File: src/rtl/spi_mem_bridge_if.sv
// CPU-side byte memory request/response bus of the SPI SRAM bridge.
// The CPU drives the master side; the bridge takes the slave side.
interface spi_mem_bridge_if #(
  parameter int ADDR_WIDTH = 15,
  parameter int DATA_WIDTH = 8
);
  logic                  reqValid;
  logic                  reqReady;
  logic [ADDR_WIDTH-1:0] memReqBus;
  logic                  memWriteReq;
  logic [DATA_WIDTH-1:0] memWriteData;
  logic                  respValid;
  logic [DATA_WIDTH-1:0] memReadBus;

  modport master (
    output reqValid, memReqBus, memWriteReq, memWriteData,
    input  reqReady, respValid, memReadBus
  );

  modport slave (
    input  reqValid, memReqBus, memWriteReq, memWriteData,
    output reqReady, respValid, memReadBus
  );
endinterface

File: src/rtl/spi_mem_bridge.sv
// Single-byte SPI SRAM responder: one READ/WRITE frame {cmd, addr16, data} per request,
// SPI mode 0 at clk/2, completion signalled by a one-cycle respValid pulse.
module spi_mem_bridge #(
  parameter int         ADDR_WIDTH = 15,
  parameter int         DATA_WIDTH = 8,
  parameter logic [7:0] READ_CMD   = 8'h03,
  parameter logic [7:0] WRITE_CMD  = 8'h02
) (
  input  logic            clk,
  input  logic            reset,
  spi_mem_bridge_if.slave bus,
  output logic            spiCs_n,
  output logic            spiSck,
  output logic            spiMosi,
  input  logic            spiMiso
);

  typedef enum logic [1:0] {
    ST_IDLE   = 2'd0,
    ST_SHIFT  = 2'd1,
    ST_FINISH = 2'd2
  } state_t;

  state_t                state_r, state_s;
  logic [31:0]           tx_r, tx_s;
  logic [DATA_WIDTH-1:0] rx_r, rx_s, rx_shift_s;
  logic [4:0]            bit_cnt_r, bit_cnt_s;
  logic                  phase_r, phase_s;
  logic                  is_read_r, is_read_s;
  logic                  cs_n_r, cs_n_s;
  logic                  sck_r, sck_s;
  logic                  mosi_r, mosi_s;
  logic                  resp_r, resp_s;
  logic [DATA_WIDTH-1:0] rdata_r, rdata_s;
  logic [ADDR_WIDTH-1:0] addr_s;
  logic [15:0]           addr_ext_s;

  assign addr_s     = bus.memReqBus;
  assign addr_ext_s = 16'(addr_s);

  // Next-state, datapath and next-output logic; pins are registered from the next state.
  always_comb begin
    state_s    = state_r;
    tx_s       = tx_r;
    rx_s       = rx_r;
    bit_cnt_s  = bit_cnt_r;
    phase_s    = phase_r;
    is_read_s  = is_read_r;
    rdata_s    = rdata_r;
    rx_shift_s = {rx_r[DATA_WIDTH-2:0], spiMiso};

    case (state_r)
      ST_IDLE: begin
        if (bus.reqValid) begin
          state_s   = ST_SHIFT;
          tx_s      = {(bus.memWriteReq ? WRITE_CMD : READ_CMD), addr_ext_s,
                       (bus.memWriteReq ? bus.memWriteData : {DATA_WIDTH{1'b0}})};
          is_read_s = ~bus.memWriteReq;
          bit_cnt_s = 5'd0;
          phase_s   = 1'b0;
        end else begin
          state_s = ST_IDLE;
        end
      end
      ST_SHIFT: begin
        if (!phase_r) begin
          phase_s = 1'b1;
        end else begin
          // Rising-edge half done: sample MISO, advance MOSI, count the bit.
          phase_s   = 1'b0;
          rx_s      = rx_shift_s;
          tx_s      = {tx_r[30:0], 1'b0};
          bit_cnt_s = bit_cnt_r + 5'd1;
          if (bit_cnt_r == 5'd31) begin
            state_s = ST_FINISH;
            if (is_read_r) begin
              rdata_s = rx_shift_s;
            end else begin
              rdata_s = rdata_r;
            end
          end else begin
            state_s = ST_SHIFT;
          end
        end
      end
      ST_FINISH: begin
        state_s = ST_IDLE;
      end
      default: begin
        state_s = ST_IDLE;
      end
    endcase

    cs_n_s = (state_s != ST_SHIFT);
    sck_s  = (state_s == ST_SHIFT) && phase_s;
    mosi_s = (state_s == ST_SHIFT) ? tx_s[31] : 1'b0;
    resp_s = (state_s == ST_FINISH);
  end

  // State, shift registers and registered pins; reset aborts any frame in flight.
  always_ff @(posedge clk) begin
    if (!reset) begin
      state_r   <= ST_IDLE;
      tx_r      <= 32'h0000_0000;
      rx_r      <= {DATA_WIDTH{1'b0}};
      bit_cnt_r <= 5'd0;
      phase_r   <= 1'b0;
      is_read_r <= 1'b0;
      cs_n_r    <= 1'b1;
      sck_r     <= 1'b0;
      mosi_r    <= 1'b0;
      resp_r    <= 1'b0;
      rdata_r   <= {DATA_WIDTH{1'b0}};
    end else begin
      state_r   <= state_s;
      tx_r      <= tx_s;
      rx_r      <= rx_s;
      bit_cnt_r <= bit_cnt_s;
      phase_r   <= phase_s;
      is_read_r <= is_read_s;
      cs_n_r    <= cs_n_s;
      sck_r     <= sck_s;
      mosi_r    <= mosi_s;
      resp_r    <= resp_s;
      rdata_r   <= rdata_s;
    end
  end

  assign bus.reqReady   = (state_r == ST_IDLE);
  assign bus.respValid  = resp_r;
  assign bus.memReadBus = rdata_r;
  assign spiCs_n        = cs_n_r;
  assign spiSck         = sck_r;
  assign spiMosi        = mosi_r;

endmodule

File: src/flat_wrapper.sv
// flat-port wrapper written by rule: the top's interface ports become plain ports
module spi_mem_bridge_flat 
#(
  parameter int         ADDR_WIDTH = 15,
  parameter int         DATA_WIDTH = 8,
  parameter logic [7:0] READ_CMD   = 8'h03,
  parameter logic [7:0] WRITE_CMD  = 8'h02
)
  (clk, reset, spiCs_n, spiSck, spiMosi, spiMiso, bus_reqValid, bus_memReqBus, bus_memWriteReq, bus_memWriteData, bus_reqReady, bus_respValid, bus_memReadBus);
  spi_mem_bridge_if #(.ADDR_WIDTH(ADDR_WIDTH), .DATA_WIDTH(DATA_WIDTH)) bus_i ();
  input  logic clk;
  input  logic reset;
  output logic spiCs_n;
  output logic spiSck;
  output logic spiMosi;
  input  logic spiMiso;
  input wire logic [$bits(bus_i.reqValid)-1:0] bus_reqValid;
  input wire logic [$bits(bus_i.memReqBus)-1:0] bus_memReqBus;
  input wire logic [$bits(bus_i.memWriteReq)-1:0] bus_memWriteReq;
  input wire logic [$bits(bus_i.memWriteData)-1:0] bus_memWriteData;
  output wire logic [$bits(bus_i.reqReady)-1:0] bus_reqReady;
  output wire logic [$bits(bus_i.respValid)-1:0] bus_respValid;
  output wire logic [$bits(bus_i.memReadBus)-1:0] bus_memReadBus;
  assign bus_i.reqValid = bus_reqValid;
  assign bus_i.memReqBus = bus_memReqBus;
  assign bus_i.memWriteReq = bus_memWriteReq;
  assign bus_i.memWriteData = bus_memWriteData;
  assign bus_reqReady = bus_i.reqReady;
  assign bus_respValid = bus_i.respValid;
  assign bus_memReadBus = bus_i.memReadBus;
  spi_mem_bridge #(.ADDR_WIDTH(ADDR_WIDTH), .DATA_WIDTH(DATA_WIDTH), .READ_CMD(READ_CMD), .WRITE_CMD(WRITE_CMD)) u_core (.clk(clk), .reset(reset), .bus(bus_i), .spiCs_n(spiCs_n), .spiSck(spiSck), .spiMosi(spiMosi), .spiMiso(spiMiso));
endmodule
File: config.mk
export PLATFORM = asap7
export DESIGN_NAME = spi_mem_bridge_flat
export DESIGN_NICKNAME = d
export VERILOG_FILES = /design/src/rtl/spi_mem_bridge_if.sv /design/src/rtl/spi_mem_bridge.sv /design/src/flat_wrapper.sv
export SDC_FILE = /design/constraint.sdc
export NUM_CORES = 1
export LEC_CHECK = 0
export BUFFER_PORTS_ARGS = -buffer_cell BUFx2_ASAP7_75t_R
export CORE_ASPECT_RATIO = 0.9
export CORE_UTILIZATION = 57
export CORNER = WC
export DETAILED_ROUTE_END_ITERATION = 8
export GPL_TIMING_DRIVEN = 0
export PLACE_DENSITY = 0.81
export SETUP_SLACK_MARGIN = 30.0
export SKIP_LAST_GASP = 1
export SLEW_MARGIN = 20
export SYNTH_ARGS = -nofsm -noshare
export SYNTH_HDL_FRONTEND = slang
export SYNTH_SLANG_ARGS = --single-unit
File: constraint.sdc
# times in ps, capacitances in fF
create_clock -name clk -period 548 [get_ports clk]
set_input_delay 109.6 -clock clk [delete_from_list [all_inputs] [get_ports clk]]
set_output_delay 109.6 -clock clk [all_outputs]
set_load 10 [all_outputs]
After elaboration in Yosys (flattened, before gate mapping)
Index checks and enable logic that the tools add are counted.
{"block": "op_classes", "addsub": 1, "n_reduce_logical": 8, "n_mux": 15, "n_eq_ne": 7, "bitwise": 1}
{"op": "2-to-1 mux 32 bit", "n": 2}
{"op": "case mux 32 bit (2 select lines)", "n": 1}
{"op": "2-to-1 mux 5 bit", "n": 2}
{"op": "case mux 5 bit (2 select lines)", "n": 1}
{"op": "2-to-1 mux 8 bit", "n": 1}
{"op": "AND reduction 2 bit", "n": 3}
{"op": "adder 5 x 1 -> 5 bit (second input constant)", "n": 1}
{"op": "== test 5 bit (second input constant)", "n": 1}
{"op": "== test 2 x 1 -> 1 bit (second input constant)", "n": 2}
{"op": "2-to-1 mux 1 bit", "n": 4}
{"op": "2-to-1 mux 2 bit", "n": 2}
{"op": "!= test 2 x 1 -> 1 bit (second input constant)", "n": 2}
{"op": "case mux 2 bit (2 select lines)", "n": 1}
{"op": "AND reduction 4 bit", "n": 1}
{"op": "AND reduction 3 bit", "n": 1}
{"op": "== test 2 bit (second input constant)", "n": 1}
{"op": "zero test 2 bit", "n": 1}
{"op": "!= test 2 bit (second input constant)", "n": 1}
{"op": "case mux 1 bit (2 select lines)", "n": 1}
{"op": "nonzero test 2 bit", "n": 1}
{"op": "logical AND 1 bit", "n": 1}
{"op": "NOT 1 bit", "n": 1}
{"block": "totals", "inputBits": 28, "out_inout_bits": 13, "elab_cells": 44, "register_bits": 60}

Longest topological paths before layout
{"block": "depth", "word_depth": 6, "ltp_mapped": 7, "ltp_nobuf": 4}

Worst setup path after synthesis
No wires, ideal clock.
{"block": "synth_timing", "path_type": "register to register", "from": "reg u_core.bit_cnt_r[0]", "to": "reg u_core.rdata_r[0] (netlist: u_core.bus.memReadBus[0])", "arrival_ps": 381.8, "setup_slack_ps": 139.3, "n_path_buf": 2, "setup_time_ps": 26.9, "period_less_slack_ps": 408.7, "stages_incl_launch_ff": 7, "path_cell_list": "DFFHQNx1 > OR5x1 > OR5x1 > BUFx6f > NAND2x1 > OA211x2 > BUFx6f"}
{"block": "synth_via", "elab_chain_cells": 2}
{"element": "start: declaration", "line_no": "spi_mem_bridge.sv:27", "text": "logic [4:0] bit_cnt_r, bit_cnt_s;"}
{"element": "start signal: assignment", "line_no": "spi_mem_bridge.sv:118", "text": "bit_cnt_r <= bit_cnt_s;"}
{"element": "== test 5 bit", "line_no": "spi_mem_bridge.sv:74", "text": "if (bit_cnt_r == 5'd31) begin"}
{"element": "AND reduction 4 bit (no line)"}
{"element": "end signal: assignment", "line_no": "spi_mem_bridge.sv:113", "text": "rdata_r <= {DATA_WIDTH{1'b0}};"}
{"element": "end signal: assignment", "line_no": "spi_mem_bridge.sv:125", "text": "rdata_r <= rdata_s;"}
{"element": "end: declaration", "line_no": "spi_mem_bridge.sv:34", "text": "logic [DATA_WIDTH-1:0] rdata_r, rdata_s;"}
Every way passes these cells.
A chain may end at the register's enable or synchronous reset.

Final worst setup path
{"block": "layout_timing", "from": "reg u_core.state_r[1]", "to": "out bus_reqReady"}
{"block": "layout_via", "elab_chain_cells": 1}
{"element": "start: declaration", "line_no": "spi_mem_bridge.sv:24", "text": "state_t state_r, state_s;"}
{"element": "start signal: assignment", "line_no": "spi_mem_bridge.sv:115", "text": "state_r <= state_s;"}
{"element": "zero test 2 bit", "line_no": "spi_mem_bridge.sv:129", "text": "assign bus.reqReady = (state_r == ST_IDLE);"}
{"element": "end: declaration", "line_no": "flat_wrapper.sv:21", "text": "output wire logic [$bits(bus_i.reqReady)-1:0] bus_reqReady;"}
Every way passes these cells.

==> metrics.txt <==
status=complete, no violations; Psw=around 0.000048 W; die height=9.80 µm; top-count cell post-synth=DFFHQNx1; crit end category=primary output; Worst IR Drop VDD=1.08 mV; Hold Crit Endpoint=u_core.tx_r[3]$_SDFFE_PN0P_; HP Class=input pin to flip-flop; wire length per cell=1.65 µm; unrepaired setup endpoints after global routing=no; total power=0.000200 W; Worst Path Arrival=387 ps; PD cells=4480 mW/mm²; gpl congestion=0.526; critical path class=flip-flop to primary output; die area=104 µm²; multi-input logic area=15.7 µm²; Post-synth top cells=DFFHQNx1 (59), INVx1 (52), AND2x2 (31), BUFx2 (24), OA211x2 (17); Max transition margin=61.2%; top post-synthesis cells by area=DFFHQNx1 (45%), AND2x2 (7.0%), AO222x2 (6.8%), INVx1 (5.9%), OA211x2 (5.1%); worst hold path startpoint=bus_memWriteData[3]; area grow syn2layout=15.8%; fraction of layout cells with a size suffix above 1=47.5%; final setup vio count=0; reg-to-reg slack, setup=115 ps; Static Leak=613 nW; Max stage delay on crit path=81 ps; Antenna Cells=0; Clock Skews=8.07 ps; Total Wirelength=661 µm; Clk pwr share=33.7%; Rows=28; Required @ worst endpoint=around 440 ps; DRC=0; grt ovf=0; clk slew on worst S/H paths=44 ps; # port buffers=40; syn avg cell area=0.133 µm²; Seq pwr share=between 50% and 60%; synth warn=1; worst-skew pair later-pin latency=~92 ps; Num CTS Buffers=9; antenna-violating nets left=0; CP Max Fanout=10; Syn Nets=318; dpl hpwl=~490 µm; Initial Utilization=59.3%; worst reg2reg startpoint=u_core.bit_cnt_r[0]$_SDFFE_PN0P_; io pins=41; CP max-delay cell=DFFHQNx1; clock sinks=a little under 60; Chip Width=between 10 and 15 µm; #FFs+latches synth=59; Post-synth ARST share=0%; Worst-Margin Slew=124 ps; max cap viols=0; worst r2r dst=u_core.bus.memReadBus[6]$_SDFFE_PN0P_; # fillers=364; sequential area share after synthesis=44.7%; fin. max-slew vios=0; Hold-fix buffers, CTS=0; clk root buf=BUFx2; Vias/cell=6.64; core area=64.9 µm²; First DRT Iteration DRCs=52; crit path cell chain=BUFx3, BUFx3, BUFx3, AND2x2, BUFx3; mapped cell area=38.5 µm²; DR pass1 iterations=4; Seq. cell area=17.2 µm²; Top FF cell, synth=DFFHQNx1; routed wl M4=63 µm; Switching Share=24.0%; M3 WL=290 µm; Mapped Cells=290; cell taking the most area after synthesis=DFFHQNx1; worst reg-to-reg path cell count=6; FMAX=approximately 2000 MHz; critical path's most frequent cell=BUFx3; largest net degree at the start of global routing=11; Crit path max-delay family=buffers and inverters; first-pass GRT wire length=1090 µm; Setup TNS=0 ps; nets@finish=between 300 and 400; CTS tree=done; Critical path buffers and inverters=4; maximum clock path buffer count=2; CP Launch Type=flip-flop; Comb pwr share=a little over an eighth; H-tree Lvls=3; post-CTS setup buffer count=0; Hold Path Depth=3; final hold violation count=0; Internal=0.000151 W; Distinct cells, synth=23; via count=2661; vias in the first global route=2499; length of routed wiring on M2=275 µm; min Tclk post-route=just under 500 ps; Overall Global Routing Usage=approximately 8.1%; Final Cycle Share=90.6%; Synth top area share=44.7%
[what timing repair did]
item / CTS / global route
hold endpoints to repair: 0 / 0
resized for setup: 2 / 1
setup endpoints to repair: 1 / 1
[how the worst max path moves through the flow]
| stage | start | to | slack, ps | depth (start not counted) |
|---|---|---|---|---|
| floorplan | u_core.bit_cnt_r[0]$_SDFFE_PN0P_ | u_core.bus.memReadBus[0]$_SDFFE_PN0P_ | 139 | 6 |
| global placement | u_core.state_r[1]$_SDFF_PN0_ | bus_reqReady | 123 | 5 |
| detailed placement | u_core.bit_cnt_r[0]$_SDFFE_PN0P_ | u_core.bus.memReadBus[6]$_SDFFE_PN0P_ | 119 | 6 |
| CTS | u_core.state_r[1]$_SDFF_PN0_ | bus_reqReady | 40 | 5 |
| global route | u_core.state_r[1]$_SDFF_PN0_ | bus_reqReady | 35 | 5 |
| finish | u_core.state_r[1]$_SDFF_PN0_ | bus_reqReady | 52 | 5 |
[cell families (layout without fill, tap and decap cells)]
group           count (synthesis)  in the layout  synth area share (%)
buf+inv                        88            143                  14.5
compound gates                 79             79                  25.9
simple gates                   64             64                  14.9
flops                          59             59                  44.7
[state kept, by name, summed over array words and instances, names as in the netlist]
register,cells
u_core.bus.memReadBus,8
u_core.phase_r,1
u_core.tx_r,32
u_core.is_read_r,1
u_core.spiSck,1
u_core.spiCs_n,1
u_core.state_r,2
u_core.rx_r,7
u_core.spiMosi,1
u_core.bit_cnt_r,5
[cells in the final DEF, fill, tap and decap left out]
master     n
AO22x1     6
AND2x2    31
BUFx6f     9
AOI21x1    1
AO222x2   15
OA211x2   17
OA21x2     7
NAND2x1   14
INVx1     52
OR4x2      1
BUFx3      5
AND3x1    11
BUFx2     71
OR2x4      2
DFFHQNx1  59
AO32x1    11
OR3x1      2
OAI21x1    5
INVx2      1
NOR2x1     1
AO21x1    10
BUFx10     2
OAI22x1    7
OR5x1      2
BUFx4f     3
[tightest hold or removal path, cell delays in order]
cell and delay (ps):
BUFx2 23, AO32x1 28, AO21x1 26
[layer usage]
metal | vias to the layer above | track usage, % | part of all wire, %
M2 | 1401 | 18.7 | 42
M6 | 0 | 0 | 0
M1 | 1083 | - | -
M5 | 0 | 3.42 | 4.7
M3 | 143 | 14.7 | 44
M7 | - | 0 | 0
M4 | 34 | 3.31 | 9.5
[metrics by stage]
stage,utilization (%),area (µm²),setup WS [ps],instances,hold slack [ps]
floorplan,-,38.5,139,290,75.4
global placement,66.3,43.1,123,386,77.7
detailed placement,66.3,43.1,119,386,79.7
CTS,68.7,44.6,39.7,401,70.4
global route,68.7,44.6,35.1,401,65.2
finish,68.7,44.6,51.7,401,70.9
[power by group through the flow]
stage               Combinational [W]   Clock, W  Sequential, W
CTS                         0.0000261  0.0000681       0.000106
finish                      0.0000262  0.0000673       0.000106
floorplan                   0.0000205          0       0.000110
global route                0.0000274  0.0000712       0.000107
detailed placement          0.0000260          0       0.000111
global placement            0.0000259          0       0.000111
[final cells by class]
cell class                      instances  share of cell area [%]
Sequential cell                        59                    38.6
Inverter                               53                    5.23
Tap cell                               56                    3.66
Multi-Input combinational cell        143                    35.3
Clock buffer                           15                    3.34
Timing Repair Buffer                   40                    6.57
Buffer                                 35                    7.33
(Power assumes the default switching activity.)
